==> src/rtl/icache_refill_ctrl_pkg.sv <==
// Shared types and constants for the instruction-cache refill controller.
//   refill_state_e   : controller state encoding
//   BURST_INCR       : AXI INCR burst type
//   RESP_SLVERR/DECERR : AXI read responses that mark a failed beat
//   beats_per_block / block_offset / beat_size : geometry helpers
package icache_refill_pkg;

    typedef enum logic [1:0] {
        IDLE   = 2'd0,
        AR_REQ = 2'd1,
        R_DATA = 2'd2,
        FILL   = 2'd3
    } refill_state_e;

    localparam logic [1:0] BURST_INCR  = 2'b01;
    localparam logic [1:0] RESP_SLVERR = 2'b10;
    localparam logic [1:0] RESP_DECERR = 2'b11;

    function automatic int beats_per_block(input int block_width, input int data_width);
        return block_width / data_width;
    endfunction

    function automatic int block_offset(input int block_width);
        return $clog2(block_width / 8);
    endfunction

    function automatic int beat_size(input int data_width);
        return $clog2(data_width / 8);
    endfunction

endpackage

==> src/rtl/icache_refill_ctrl_if.sv <==
// AXI4 read-channel bundle between the refill controller and memory.
//   AR: ar_valid, ar_ready, ar_addr, ar_len, ar_size, ar_burst
//   R : r_valid, r_ready, r_data, r_last, r_resp
//   master modport: controller side (issues AR, accepts R)
//   slave modport : memory/interconnect side
interface icache_refill_ctrl_if #(
    parameter int ADDR_WIDTH = 64,
    parameter int DATA_WIDTH = 64
);
    logic                  ar_valid;
    logic                  ar_ready;
    logic [ADDR_WIDTH-1:0] ar_addr;
    logic [7:0]            ar_len;
    logic [2:0]            ar_size;
    logic [1:0]            ar_burst;
    logic                  r_valid;
    logic                  r_ready;
    logic [DATA_WIDTH-1:0] r_data;
    logic                  r_last;
    logic [1:0]            r_resp;

    modport master (
        output ar_valid, ar_addr, ar_len, ar_size, ar_burst, r_ready,
        input  ar_ready, r_valid, r_data, r_last, r_resp
    );

    modport slave (
        input  ar_valid, ar_addr, ar_len, ar_size, ar_burst, r_ready,
        output ar_ready, r_valid, r_data, r_last, r_resp
    );
endinterface

==> src/rtl/icache_refill_ctrl.sv <==
// Instruction-cache miss controller. On a fetch miss it stalls fetch, issues
// one AXI4 INCR burst for the aligned block, assembles the beats into a block
// buffer and writes the block into the icache with a one-cycle pulse.
//   i_clk, i_arst_n : clock, asynchronous active-low reset
//   i_fetch_req, i_pc, i_icache_hit : fetch-stage lookup
//   o_stall_fetch   : hold the PC register
//   o_instr_we, o_instr_block : icache block write
//   o_bus_error     : one-cycle pulse on an errored or malformed refill
//   axi             : AXI read master port
//
// state  | meaning
// IDLE   | no refill; stall follows the current lookup miss
// AR_REQ | read address presented, waiting for ar_ready
// R_DATA | collecting beats into the block buffer
// FILL   | one cycle: write block, or flag the bus error
module icache_refill_ctrl
    import icache_refill_pkg::*;
#(
    parameter int ADDR_WIDTH  = 64,
    parameter int BLOCK_WIDTH = 512,
    parameter int DATA_WIDTH  = 64
) (
    input  logic                   i_clk,
    input  logic                   i_arst_n,
    input  logic                   i_fetch_req,
    input  logic [ADDR_WIDTH-1:0]  i_pc,
    input  logic                   i_icache_hit,
    output logic                   o_stall_fetch,
    output logic                   o_instr_we,
    output logic [BLOCK_WIDTH-1:0] o_instr_block,
    output logic                   o_bus_error,
    icache_refill_ctrl_if.master   axi
);

    localparam int BEATS  = beats_per_block(BLOCK_WIDTH, DATA_WIDTH);
    localparam int OFFSET = block_offset(BLOCK_WIDTH);
    localparam int SIZE   = beat_size(DATA_WIDTH);
    localparam int CNT_W  = $clog2(BEATS);

    refill_state_e          state_q;
    logic [ADDR_WIDTH-1:0]  addr_q;
    logic [CNT_W-1:0]       cnt_q;
    logic                   err_q;
    logic [BLOCK_WIDTH-1:0] buffer_q;
    logic                   ar_valid_q;
    logic                   r_ready_q;
    logic                   instr_we_q;
    logic                   bus_error_q;

    logic miss;
    logic cnt_is_last;
    logic beat_err;
    logic err_next;
    logic burst_end;
    logic unused_pc;

    assign miss        = i_fetch_req & ~i_icache_hit;
    assign cnt_is_last = (cnt_q == CNT_W'(BEATS - 1));

    // A beat is bad on an error response, or when r_last disagrees with the
    // beat position (early last, or a missing last on the final beat).
    assign beat_err  = (axi.r_resp == RESP_SLVERR) | (axi.r_resp == RESP_DECERR)
                     | (axi.r_last != cnt_is_last);
    assign err_next  = err_q | beat_err;
    assign burst_end = axi.r_last | cnt_is_last;

    // The low PC bits only select within the block; the refill is block-aligned.
    assign unused_pc = ^i_pc[OFFSET-1:0];

    // Miss-cycle stall is combinational so the PC holds in the miss cycle
    // itself; gated by reset so every output reads 0 while reset is held.
    assign o_stall_fetch = i_arst_n & ((state_q != IDLE) | miss);

    assign o_instr_we    = instr_we_q;
    assign o_bus_error   = bus_error_q;
    assign o_instr_block = buffer_q;

    assign axi.ar_valid  = ar_valid_q;
    assign axi.ar_addr   = addr_q;
    assign axi.ar_len    = 8'(BEATS - 1);
    assign axi.ar_size   = 3'(SIZE);
    assign axi.ar_burst  = BURST_INCR;
    assign axi.r_ready   = r_ready_q;

    always_ff @(posedge i_clk or negedge i_arst_n) begin
        if (!i_arst_n) begin
            state_q     <= IDLE;
            addr_q      <= '0;
            cnt_q       <= '0;
            err_q       <= 1'b0;
            buffer_q    <= '0;
            ar_valid_q  <= 1'b0;
            r_ready_q   <= 1'b0;
            instr_we_q  <= 1'b0;
            bus_error_q <= 1'b0;
        end else begin
            instr_we_q  <= 1'b0;
            bus_error_q <= 1'b0;
            case (state_q)
                IDLE: begin
                    if (miss) begin
                        addr_q     <= {i_pc[ADDR_WIDTH-1:OFFSET], {OFFSET{1'b0}}};
                        ar_valid_q <= 1'b1;
                        state_q    <= AR_REQ;
                    end
                end
                AR_REQ: begin
                    if (axi.ar_ready) begin
                        ar_valid_q <= 1'b0;
                        r_ready_q  <= 1'b1;
                        cnt_q      <= '0;
                        err_q      <= 1'b0;
                        state_q    <= R_DATA;
                    end
                end
                R_DATA: begin
                    if (axi.r_valid) begin
                        for (int b = 0; b < BEATS; b++) begin
                            if (cnt_q == CNT_W'(b)) begin
                                buffer_q[b*DATA_WIDTH +: DATA_WIDTH] <= axi.r_data;
                            end
                        end
                        cnt_q <= cnt_q + 1'b1;
                        err_q <= err_next;
                        if (burst_end) begin
                            r_ready_q   <= 1'b0;
                            instr_we_q  <= ~err_next;
                            bus_error_q <= err_next;
                            state_q     <= FILL;
                        end
                    end
                end
                FILL: begin
                    state_q <= IDLE;
                end
                default: begin
                    state_q <= IDLE;
                end
            endcase
        end
    end

endmodule

==> src/flat_wrapper.sv <==
// flat-port wrapper written by rule: the top's interface ports become plain ports
module icache_refill_ctrl_flat import icache_refill_pkg::*;
#(
    parameter int ADDR_WIDTH  = 64,
    parameter int BLOCK_WIDTH = 512,
    parameter int DATA_WIDTH  = 64
)
  (i_clk, i_arst_n, i_fetch_req, i_pc, i_icache_hit, o_stall_fetch, o_instr_we, o_instr_block, o_bus_error, axi_ar_valid, axi_ar_addr, axi_ar_len, axi_ar_size, axi_ar_burst, axi_r_ready, axi_ar_ready, axi_r_valid, axi_r_data, axi_r_last, axi_r_resp);
  icache_refill_ctrl_if #(.ADDR_WIDTH(ADDR_WIDTH), .DATA_WIDTH(DATA_WIDTH)) axi_i ();
  input  logic i_clk;
  input  logic i_arst_n;
  input  logic i_fetch_req;
  input  logic [ADDR_WIDTH-1:0] i_pc;
  input  logic i_icache_hit;
  output logic o_stall_fetch;
  output logic o_instr_we;
  output logic [BLOCK_WIDTH-1:0] o_instr_block;
  output logic o_bus_error;
  output wire logic [$bits(axi_i.ar_valid)-1:0] axi_ar_valid;
  output wire logic [$bits(axi_i.ar_addr)-1:0] axi_ar_addr;
  output wire logic [$bits(axi_i.ar_len)-1:0] axi_ar_len;
  output wire logic [$bits(axi_i.ar_size)-1:0] axi_ar_size;
  output wire logic [$bits(axi_i.ar_burst)-1:0] axi_ar_burst;
  output wire logic [$bits(axi_i.r_ready)-1:0] axi_r_ready;
  input wire logic [$bits(axi_i.ar_ready)-1:0] axi_ar_ready;
  input wire logic [$bits(axi_i.r_valid)-1:0] axi_r_valid;
  input wire logic [$bits(axi_i.r_data)-1:0] axi_r_data;
  input wire logic [$bits(axi_i.r_last)-1:0] axi_r_last;
  input wire logic [$bits(axi_i.r_resp)-1:0] axi_r_resp;
  assign axi_ar_valid = axi_i.ar_valid;
  assign axi_ar_addr = axi_i.ar_addr;
  assign axi_ar_len = axi_i.ar_len;
  assign axi_ar_size = axi_i.ar_size;
  assign axi_ar_burst = axi_i.ar_burst;
  assign axi_r_ready = axi_i.r_ready;
  assign axi_i.ar_ready = axi_ar_ready;
  assign axi_i.r_valid = axi_r_valid;
  assign axi_i.r_data = axi_r_data;
  assign axi_i.r_last = axi_r_last;
  assign axi_i.r_resp = axi_r_resp;
  icache_refill_ctrl #(.ADDR_WIDTH(ADDR_WIDTH), .BLOCK_WIDTH(BLOCK_WIDTH), .DATA_WIDTH(DATA_WIDTH)) u_core (.i_clk(i_clk), .i_arst_n(i_arst_n), .i_fetch_req(i_fetch_req), .i_pc(i_pc), .i_icache_hit(i_icache_hit), .o_stall_fetch(o_stall_fetch), .o_instr_we(o_instr_we), .o_instr_block(o_instr_block), .o_bus_error(o_bus_error), .axi(axi_i));
endmodule
==> config.mk <==
export PLATFORM = ihp-sg13g2
export DESIGN_NAME = icache_refill_ctrl_flat
export DESIGN_NICKNAME = d
export VERILOG_FILES = /design/src/rtl/icache_refill_ctrl_pkg.sv /design/src/rtl/icache_refill_ctrl_if.sv /design/src/rtl/icache_refill_ctrl.sv /design/src/flat_wrapper.sv
export SDC_FILE = /design/constraint.sdc
export NUM_CORES = 1
export LEC_CHECK = 0
export BUFFER_PORTS_ARGS = -buffer_cell sg13g2_buf_2
export CAP_MARGIN = 20
export CORE_MARGIN = 20
export CORE_UTILIZATION = 55
export CTS_CLUSTER_DIAMETER = 60
export DETAILED_ROUTE_END_ITERATION = 7
export HOLD_SLACK_MARGIN = 0.12
export PLACE_DENSITY_LB_ADDON = 0.08
export SLEW_MARGIN = 20
export SYNTH_ARGS = -nofsm -noshare
export SYNTH_HDL_FRONTEND = slang
export SYNTH_SLANG_ARGS = --single-unit
==> constraint.sdc <==
create_clock -name i_clk -period 3.54 [get_ports i_clk]
set_clock_uncertainty 0.15 [all_clocks]
set_input_delay 0 -clock i_clk [delete_from_list [all_inputs] [get_ports i_clk]]
set_output_delay 0 -clock i_clk [all_outputs]
set_load 0.03 [all_outputs]
* Word level (Yosys, flattened, before mapping)
Index checks and enable logic that the tools add are counted.
W data, S select, Z words.
** Word-level totals
- Register bits :: 580
- Word-level logic and storage cells :: 84
- Output and inout bits :: 594
- Input bits :: 137
** Cells by class
- Multiplexer cells :: 23
- Equality and inequality tests :: 17
- Reductions and logical operators :: 18
- Bitwise gates (word level) :: 9
- Add/subtract/negate cells :: 1
** Operator list (number)
- $reduce_and A3 Y1 :: 10
- $eq A3 B3 Y1 const B :: 4
- $mux W1 :: 12
- $eq A2 B2 Y1 const B :: 4
- $mux W2 :: 4
- $pmux W2 S4 :: 1
- $reduce_and A4 Y1 :: 2
- $eq A3 B2 Y1 const B :: 2
- $mux W3 :: 2
- $pmux W1 S2 :: 3
- $pmux W3 S2 :: 1
- $reduce_bool A2 Y1 :: 3
- $or A1 B1 Y1 :: 5
- $ne A2 B1 Y1 const B :: 2
- $ne A2 B2 Y1 const B :: 2
- $add A3 B1 Y3 const B :: 1
- $eq A3 B1 Y1 const B :: 1
- $logic_not A3 Y1 :: 1
- $and A1 B1 Y1 :: 2
- $eq A2 B1 Y1 const B :: 1
- $logic_not A2 Y1 :: 1
- $not A1 Y1 :: 2
- $reduce_and A2 Y1 :: 1
- $ne A1 B1 Y1 :: 1

* Depth between registers and ports, before layout
Gate-level depths: netlist (run 1).
- Depth in word-level cells :: 8
- Mapped depth :: 8
- Gate-level depth less buffers :: 3

* Worst setup path after synthesis (run 1)
No wires, ideal clock.
- Path type :: reg2reg
- From :: register u_core.state_q[0]
- To :: register u_core.buffer_q[100], in the netlist u_core.o_instr_block[100]
- Buffers on the path :: 5
- Required time :: 3.268 ns
- Period minus slack after synthesis :: 1.277 ns
- Path slack :: 2.263 ns
- Library setup time :: 0.122 ns
- Cell stages (with the launch flop) :: 9
- Data arrival time :: 1.004 ns
- Path through :: dfrbpq_1 buf_8 nand3b_1 buf_4 buf_8 nor3_2 buf_8 buf_16 mux2_1
** On the way
- Word-level cells in the longest chain between the ends :: 2
** RTL lines
- start: declaration :: line icache_refill_ctrl.sv:40 : refill_state_e state_q;
- start signal: assignment :: line icache_refill_ctrl.sv:87 : state_q <= IDLE;
- start signal: assignment :: line icache_refill_ctrl.sv:104 : state_q <= AR_REQ;
- start signal: assignment :: line icache_refill_ctrl.sv:113 : state_q <= R_DATA;
- $eq A2 B2 Y1 :: line icache_refill_ctrl.sv:99 : case (state_q)
- $reduce_and A3 Y1 (no source line)
- end signal: indexed assignment :: line icache_refill_ctrl.sv:120 : buffer_q[b*DATA_WIDTH +: DATA_WIDTH] <= axi.r_data;
- end: declaration :: line icache_refill_ctrl.sv:44 : logic [BLOCK_WIDTH-1:0] buffer_q;
Every way passes these cells.
A chain may end at the register's enable or synchronous reset.

* Worst setup path in the final report (run 1)
- From :: input port axi_r_valid
- To :: register u_core.instr_we_q, in the netlist u_core.o_instr_we
** On the way
- Word-level cells in the longest chain between the ends :: 2
** RTL lines
- start: declaration :: line flat_wrapper.sv:26 : input wire logic [$bits(axi_i.r_valid)-1:0] axi_r_valid;
- $mux W1 :: line icache_refill_ctrl.sv:117 : if (axi.r_valid) begin
- $mux W1 :: line icache_refill_ctrl.sv:99
- end signal: assignment :: line icache_refill_ctrl.sv:127 : instr_we_q <= ~err_next;
- end: declaration :: line icache_refill_ctrl.sv:47 : logic instr_we_q;
Every way passes these cells.

==> results of run 1 <==
-- metrics by stage --
stage | hold WS (ns) | cell area [sq um] | utilization, %
floorplan | -0.0595 | 42000 | -
global placement | 0.0277 | 47200 | 63.0
detailed placement | 0.0273 | 47200 | 63.0
CTS | 0.134 | 56200 | 75.0
global route | 0.166 | 56200 | 75.0
finish | 0.162 | 56200 | 75.0
-- flip-flops by register name, indices dropped and copies added, names as in the netlist --
register and count:
u_core.o_instr_block 512, u_core.cnt_q 3, u_core.axi.ar_addr 58, u_core.o_bus_error 1
u_core.axi.r_ready 1, u_core.state_q 2, u_core.o_instr_we 1, u_core.err_q 1
u_core.axi.ar_valid 1
-- critical path: cells and delay by family --
family	cells	cell delay [ns]
simple gates	3	0.63
buf+inv	7	2.02
-- routing by layer --
metal   vias to the layer above  track usage, %  wire length, um  part of all wire (%)
Metal2                     7591            32.7            56000                    53
Metal5                        -               0               52                 0.049
Metal1                     7452               -                -                     -
Metal3                      315            20.8            46600                    44
Metal4                        5            1.03             3690                   3.5
-- placed cells by master, fill, tap and decap left out, drive strengths merged --
cell and count:
inv 13, nand3b 2, dfrbpq 580, nand2b 2, dlygate4sd3 278, nor2 2
nor2b 4, a21o 1, o21ai 6, nor4 3, and3 1, tiehi 6
mux2 571, or2 1, a221oi 1, nand2 3, tielo 13, nand3 3
a21oi 6, buf 993, nor3 9
-- synthesized netlist by cell type, types with 2 or more instances --
library cell  instances  area share, %
mux2_1              571             25
buf_4                 6           0.21
inv_1                 6          0.078
dfrbpq_1            580             68
o21ai_1               6           0.13
buf_1                84            1.5
a21oi_1               6           0.13
nor3_2                6           0.23
nand3b_1              2          0.061
nor2b_1               4          0.087
nand2_1               2          0.035
nand3_1               3          0.065
buf_8                31            1.7
nor3_1                3          0.065
nand2b_1              2          0.043
buf_2                 8           0.17
buf_16               24            2.6
nor2_1                2          0.035
nor4_2                2           0.10
-- path summary, 6_finish.rpt --
check | from | endpoint | slack, ns | cells after the start
max | axi_r_valid | u_core.o_instr_we | 1.05 | 10
min | u_core.o_instr_block[486] | u_core.o_instr_block[486] | 0.16 | 1
max reg2reg | u_core.state_q[1] | u_core.o_instr_we | 1.18 | 7
min reg2reg | u_core.o_instr_block[486] | u_core.o_instr_block[486] | 0.16 | 1
max in group asynchronous | i_arst_n | u_core.o_instr_block[312] | 1.98 | 7
min in group asynchronous | i_arst_n | u_core.o_instr_block[300] | 0.23 | 3
-- report_power, final --
group / total [mW] / switching [mW] / internal (mW)
logic: 5.55 / 3.22 / 2.33
registers: 12.3 / 0.782 / 11.6
clock network: 5.98 / 1.97 / 4.01
total: 23.9 / 5.98 / 17.9
-- cell families after synthesis --
group / after synthesis / synth area share, %
buffers and inverters: 159 / 6.26
AOI/OAI and AO/OA: 14 / 0.325
and+or+nand+nor: 30 / 0.832
muxes: 571 / 24.7
DFF: 580 / 67.8
other: 2 / 0.0346
-- area by class of cell --
cell class | instances | share of cell area [%]
Tie cell | 19 | 0.245
Inverter | 6 | 0.0581
Timing Repair Buffer | 1172 | 21.9
Multi-Input combinational cell | 615 | 19.3
Sequential cell | 580 | 50.5
Clock buffer | 99 | 7.87
Clock inverter | 7 | 0.0903
==> results.cfg, run 1 <==
[outcome]
status = finished with violations
violations = fanout limit

[place]
dp.cells = 2114
gp_congestion = 0.616
portBuffers = 704
dp_hpwl_mm = 78.7
place_ws_ns = 1.32

[floorplanning]
die_x_um = 316
dieArea_sq_um = 99800
fp-row-count = 72
ios = 731
taps = 0
coreArea_sq_um = 75000
initial_core_util_pct = 55.9
fp.dieH_um = 316

[route]
wl_per_cell_um = 42.6
routed_wl_mm = 106
first_pass_iters = 4
vias = 15363
drt_iter0_markers = 782
viasPerCell = 6.15
drc = 0
antenna_left = 0

[pwr]
p_total_mw = 23.9
p_leak_nw = 1750
powerDensity_nw_per_um2 = 424
vdd_drop_max_mv = 5.92

[cells_and_area]
layout.nets = 2623
synthToLayoutAreaGrowth_pct = 34.2
drive_gt1_share_pct = 33.1
nFillCells = 2675
seqCellArea_sq_um = 28400
finalNonFillerCells = 2498
antenna_cells = 0
multi_input_area_sq_um = 10800

[clock_network]
clk_latency_ns = 0.41
cts_setup_buffers = 0
cts_max_path_buffers = 3
cts_resized = 0
cts_tree = built
numClockSinks = 580
numCtsBuffers = 92
cts_hold_buf = 278
cts_root_buffer = buf_8
h-tree-depth = 4
clkTransAtPathRegs_ns = 0.02

[timing]
finalHoldViolCount = 0
worstMarginPinSlew_ns = 0.405
max_slew_margin_pct = 83.8
fmax_mhz = 402
fin_ws_ns = 1.05
drv_fanout = 1
setup_viol = 0
post-route-period-util_pct = 70.3
period_needed_ns = 2.49
final.setup.tns_ns = 0
final_max_slew_viol_count = 0
rsz0062_at_grt = false

[min_path]
worst_hold_path_type = flip-flop to flip-flop

[setup_path]
crit_slowest_cell = dlygate4sd3_1
crit_path_max_fanout = 8
cp-start-kind = input port
criticalPathCategory = input port to flip-flop
max_stage_delay_ns = 0.38
crit_required_ns = 3.68
cp-end-kind = flip-flop
critical_path.cell_chain = dlygate4sd3_1, buf_2, dlygate4sd3_1, nand3b_1, buf_1, nor3_2, buf_1, buf_1, and3_1, dlygate4sd3_1
cp.arrival_ns = 2.63

[global_route]
grt_overflow = 0
grt_max_degree = 17
grt_pass1_wl_mm = 148
grt_use_total_pct = 13.3
grt_pass1_vias = 16690
antenna_found_initial = 0

[synthesis]
synthFlopType = dfrbpq_1
ys_types = 27
yosysSeqAreaShare_pct = 67.8
syn_avg_cell_area_sq_um = 30.9
ys_warn_count = 1
netlist_area_sq_um = 41900
syn_inst = 1356
ys_ff_latch = 580

[run]
maxCapViolations = 0
Note: power is estimated with default switching activity, not from simulation.
==> run 2, diff against run 1 <==
- CORE_UTILIZATION: 55 -> 52
- clock period: 3.54 -> 2.3 ns (I/O delays scaled with it)
==> run 2 against run 1 <==
The flow still finishes with violations (fanout limit). First-iteration DRC count fell by 1.3%. Power rose by 53%. Clock power rose by 54%. Flip-flop and latch count did not move. Critical path depth fell by 4. Worst setup slack got worse by 0.62 ns. Die area rose by 5.0%. Critical path type is now flip-flop to flip-flop. Largest power group unchanged.
==> results.cfg, run 2 (synthesis gave the netlist of run 1 again) <==
[min_path]
worst_hold_path_type = flip-flop to flip-flop

[timing]
max_slew_margin_pct = 78.8
setup_viol = 0
worstMarginPinSlew_ns = 0.532
final.setup.tns_ns = 0
final_max_slew_viol_count = 0
fin_ws_ns = 0.434
period_needed_ns = 1.87
rsz0062_at_grt = false
finalHoldViolCount = 0
fmax_mhz = 536
drv_fanout = 1
post-route-period-util_pct = 81.1

[cells_and_area]
mostFrequentLayoutCell = buf_2
synthToLayoutAreaGrowth_pct = 33.0
nFillCells = 3111
antenna_cells = 0
largest_reg_flops = 512
drive_gt1_share_pct = 34.7
finalNonFillerCells = 2467
final_cell_area_sq_um = 55700
mostFrequentLayoutCells = buf_2 (732), dfrbpq_1 (580), mux2_1 (571), dlygate4sd3_1 (230), buf_1 (168)
layout.nets = 2593

[global_route]
grt_use_total_pct = 12.7
antenna_found_initial = 0
grt_pass1_vias = 16452
grt_pass1_wl_mm = 146
grt_max_degree = 17
grt_overflow = 0

[clock_network]
h-tree-depth = 4
cts_hold_buf = 230
numCtsBuffers = 92
cts_root_buffer = buf_16
clkTransAtPathRegs_ns = 0.02
cts_setup_buffers = 0
cts_tree = built
clk_latency_ns = 0.32
cts_resized = 0
numClockSinks = 580
cts_max_path_buffers = 3

[setup_path]
cp.arrival_ns = 1.92
cp-start-kind = flip-flop
crit_path_max_fanout = 8
crit_required_ns = 2.35
cp-end-kind = flip-flop
criticalPathCategory = flip-flop to flip-flop

[place]
dp_hpwl_mm = 79.6
postPlaceCellArea_sq_um = 47500
gp_congestion = 0.604
place_ws_ns = 0.361
portBuffers = 704
dp.cells = 2132

[pwr]
p_clk_share_pct = 25.3
powerDensity_nw_per_um2 = 654
switching_share_pct = 24.9
p_sw_mw = 9.06
p_leak_nw = 2040
p_total_mw = 36.4
seqPwrFrac_pct = 52.0
comb_power_share_pct = 22.6
vdd_drop_max_mv = 9.59
p_int_mw = 27.4

[floorplanning]
fp.dieH_um = 324
ios = 731
dieArea_sq_um = 105000
taps = 0
die_x_um = 324
coreArea_sq_um = 79400
initial_core_util_pct = 52.8
fp-row-count = 74

[route]
routed_wl_mm = 105
drt_iter0_markers = 772
wl_per_cell_um = 42.7
vias = 14970
first_pass_iters = 5
drc = 0
viasPerCell = 6.07
antenna_left = 0

[outcome]
status = finished with violations
violations = fanout limit

[run]
maxCapViolations = 0
-- run 2: changes by cell type in the layout (fill, tap and decap cells not counted) --
cell and delta:
buf_16 +1, buf_8 +2, inv_4 +1, buf_1 -13, inv_2 -2, buf_4 +7
dlygate4sd3_1 -48, buf_2 +21
-- run 2: critical path, cell delays in order, from the launching register on --
cell and delay, ns:
dfrbpq_1 0.25, nand3b_1 0.23, buf_1 0.19, nor3_2 0.33
buf_8 0.18, buf_1 0.20, mux2_1 0.21
-- run 2: routing by layer --
metal,global-route usage (%),routed length [um],vias up
Metal5,0,0,-
Metal4,0.232,1980,0
Metal3,20.6,47600,222
Metal2,30.8,55800,7370
Metal1,-,-,7378
-- run 2: final timing paths --
check / startpoint / to / slack, ns / depth (start not counted)
max: u_core.state_q[1] / u_core.o_instr_block[431] / 0.43 / 6
max reg2reg: u_core.state_q[1] / u_core.o_instr_block[431] / 0.43 / 6
min: u_core.o_instr_block[125] / u_core.o_instr_block[125] / 0.16 / 1
min reg2reg: u_core.o_instr_block[125] / u_core.o_instr_block[125] / 0.16 / 1
max in group asynchronous: i_arst_n / u_core.axi.ar_addr[19] / 0.88 / 6
min in group asynchronous: i_arst_n / u_core.o_instr_block[265] / 0.43 / 3
-- run 2: through the flow --
| step | hold WS (ns) | utilization [%] |
|---|---|---|
| floorplan | -0.0595 | - |
| global placement | 0.0322 | 59.8 |
| detailed placement | 0.0327 | 59.8 |
| CTS | 0.120 | 70.2 |
| global route | 0.138 | 70.2 |
| finish | 0.163 | 70.2 |
-- run 2: power by group through the flow --
stage | Combinational [mW] | Sequential, mW | Clock, mW
global route | 8.61 | 19.2 | 9.59
global placement | 7.90 | 19.0 | 0
finish | 8.25 | 19.0 | 9.23
floorplan | 2.16 | 21.4 | 0
CTS | 8.24 | 18.9 | 9.23
detailed placement | 7.98 | 19.0 | 0
-- run 2: final cells by class --
cell class | instances | area (sq um) | share of cell area, %
clock buffer | 99 | 4450 | 7.98
tie | 19 | 138 | 0.247
clock inverter | 6 | 47.2 | 0.0846
inverter | 6 | 32.7 | 0.0586
timing repair buffer | 1142 | 11800 | 21.2
sequential | 580 | 28400 | 51.0
multi-input combinational | 615 | 10800 | 19.5
==> run 3, diff against run 2 <==
- clock period: 2.3 -> 1.73 ns (I/O delays scaled with it)
==> run 3 against run 2 <==
The flow still finishes with violations (fanout limit). Die area is the same. Hold slack lost 0.017 ns. Cell count grew 0.97%. Final area grew 0.65%. Critical endpoint is now u_core.axi.ar_addr[14]. Largest cell class unchanged.
==> results.cfg, run 3 (synthesis gave the netlist of run 1 again) <==
[timing]
fin_ws_ns = 0.0743
final_max_slew_viol_count = 0
whs_ns = 0.145
max_slew_margin_pct = 88.5
fmax_mhz = 604
final.setup.tns_ns = 0
period_needed_ns = 1.66
worstMarginPinSlew_ns = 0.288
post-route-period-util_pct = 95.7
drv_fanout = 1
finalHoldViolCount = 0
rsz0062_at_grt = false
setup_viol = 0

[clock_network]
numClockSinks = 580
cts_setup_buffers = 0
cts_root_buffer = buf_16
numCtsBuffers = 91
cts_max_path_buffers = 3
clk_latency_ns = 0.32
clkTransAtPathRegs_ns = 0.02
cts_tree = built
h-tree-depth = 4

[setup_path]
cp-start-kind = flip-flop
crit_family = buffers and inverters
criticalPathCategory = flip-flop to flip-flop
crit_slowest_cell = dlygate4sd3_1
crit_path_max_fanout = 7
reg2regPathDepth = 6
cp.arrival_ns = 1.71
path_common_cell = buf_1
rr_startpoint = u_core.state_q[1]
max_stage_delay_ns = 0.39
cp.depth = 6
timing.rr.end = u_core.axi.ar_addr[14]
cp-end-kind = flip-flop
rrSetupSlack_ns = 0.07
critical_path.cell_chain = buf_1, inv_1, nand3_1, buf_1, mux2_1, dlygate4sd3_1
worst-path-buf-inv = 4
crit_required_ns = 1.78

[cells_and_area]
layout.nets = 2614
multi_input_area_sq_um = 10800
utilization_pct = 70.7
largest_reg_flops = 512
finalNonFillerCells = 2491
nFillCells = 3094
drive_gt1_share_pct = 35.8
seqCellArea_sq_um = 28400
antenna_cells = 0
mostFrequentLayoutCell = buf_2
final_cell_area_sq_um = 56100
synthToLayoutAreaGrowth_pct = 33.9
mostFrequentLayoutCells = buf_2 (763), dfrbpq_1 (580), mux2_1 (571), dlygate4sd3_1 (236), buf_1 (145)

[place]
dp.cells = 2148
place_ws_ns = 0.198
portBuffers = 704
postPlaceCellArea_sq_um = 47800
dp_hpwl_mm = 78.9
gp_congestion = 0.609

[min_path]
hp-start = u_core.axi.r_ready
hold_path_depth = 2
whs_endpoint = u_core.axi.r_ready
worst_hold_path_type = flip-flop to flip-flop

[global_route]
gr-usage-metal2_pct = 30.5
grt_pass1_vias = 16447
grt_use_total_pct = 12.6
grt_pass1_wl_mm = 145
grt_overflow = 0
use_metal3_pct = 20.4
grt_max_degree = 17
antenna_found_initial = 0
grt-busiest-layer = Metal2
use_metal4_pct = 0.257

[floorplanning]
initial_core_util_pct = 52.8
fp.dieH_um = 324
die_x_um = 324
coreArea_sq_um = 79400
taps = 0
dieArea_sq_um = 105000
fp-row-count = 74
ios = 731

[pwr]
p_total_mw = 48.4
powerDensity_nw_per_um2 = 863
vdd_drop_max_mv = 11.3
p_leak_nw = 2020

[route]
vias = 14911
first_pass_iters = 4
wl_per_cell_um = 42.1
routed_wl_mm = 105
viasPerCell = 5.99
antenna_left = 0
drc = 0
drt_iter0_markers = 790

[run]
maxCapViolations = 0

[outcome]
status = finished with violations
violations = fanout limit
-- run 3: cell types whose count changed in the layout (fill, tap and decap cells not counted) --
cell           before  now
dlygate4sd3_1     230  236
buf_2             732  763
inv_4               2    0
buf_8               5   11
inv_1               8   14
buf_1             168  145
-- run 3: per-layer routing --
metal	vias to the layer above	share of wire, %	wire length (um)
Metal1	7410	-	-
Metal3	205	45	47300
Metal5	-	0	0
Metal4	0	2.0	2130
Metal2	7296	53	55400
-- run 3: how the worst max path moves through the flow --
stage | end | startpoint | slack [ns]
3_5_place_dp | u_core.o_instr_block[31] | u_core.state_q[0] | 0.20
5_1_grt | u_core.axi.ar_addr[52] | u_core.state_q[1] | 0.03
4_1_cts | u_core.o_instr_we | u_core.state_q[0] | 0.10
3_3_place_gp | u_core.o_instr_block[24] | u_core.state_q[0] | 0.22
2_1_floorplan | u_core.o_instr_block[100] | u_core.state_q[0] | 0.45
6_report | u_core.axi.ar_addr[14] | u_core.state_q[1] | 0.07
-- run 3: worst register-to-register path, stage by stage, from the launching register on --
cell and delay (ns):
dfrbpq_1 0.17, buf_1 0.13, inv_1 0.10, nand3_1 0.27, buf_1 0.18, mux2_1 0.15, dlygate4sd3_1 0.39
-- run 3: repair_timing --
| action | in CTS | in global routing |
|---|---|---|
| resized for setup | 0 | 1 |
| endpoints found under the hold margin | 651 | 0 |
| setup endpoints to repair | 0 | 1 |
| hold buffers | 236 | 0 |
-- run 3: layout make-up --
class | count | area share (%)
Timing Repair Buffer | 1164 | 21.8
Clock inverter | 10 | 0.103
Multi-Input combinational cell | 615 | 19.3
Clock buffer | 97 | 7.84
Sequential cell | 580 | 50.6
Tie cell | 19 | 0.246
Inverter | 6 | 0.0582
-- run 3: power by group --
| group | total [mW] | switching, mW | internal [mW] |
|---|---|---|---|
| Clock | 12.1 | 3.98 | 8.15 |
| Combinational | 11.0 | 6.44 | 4.59 |
| Sequential | 25.3 | 1.61 | 23.7 |
| Total | 48.4 | 12.0 | 36.4 |
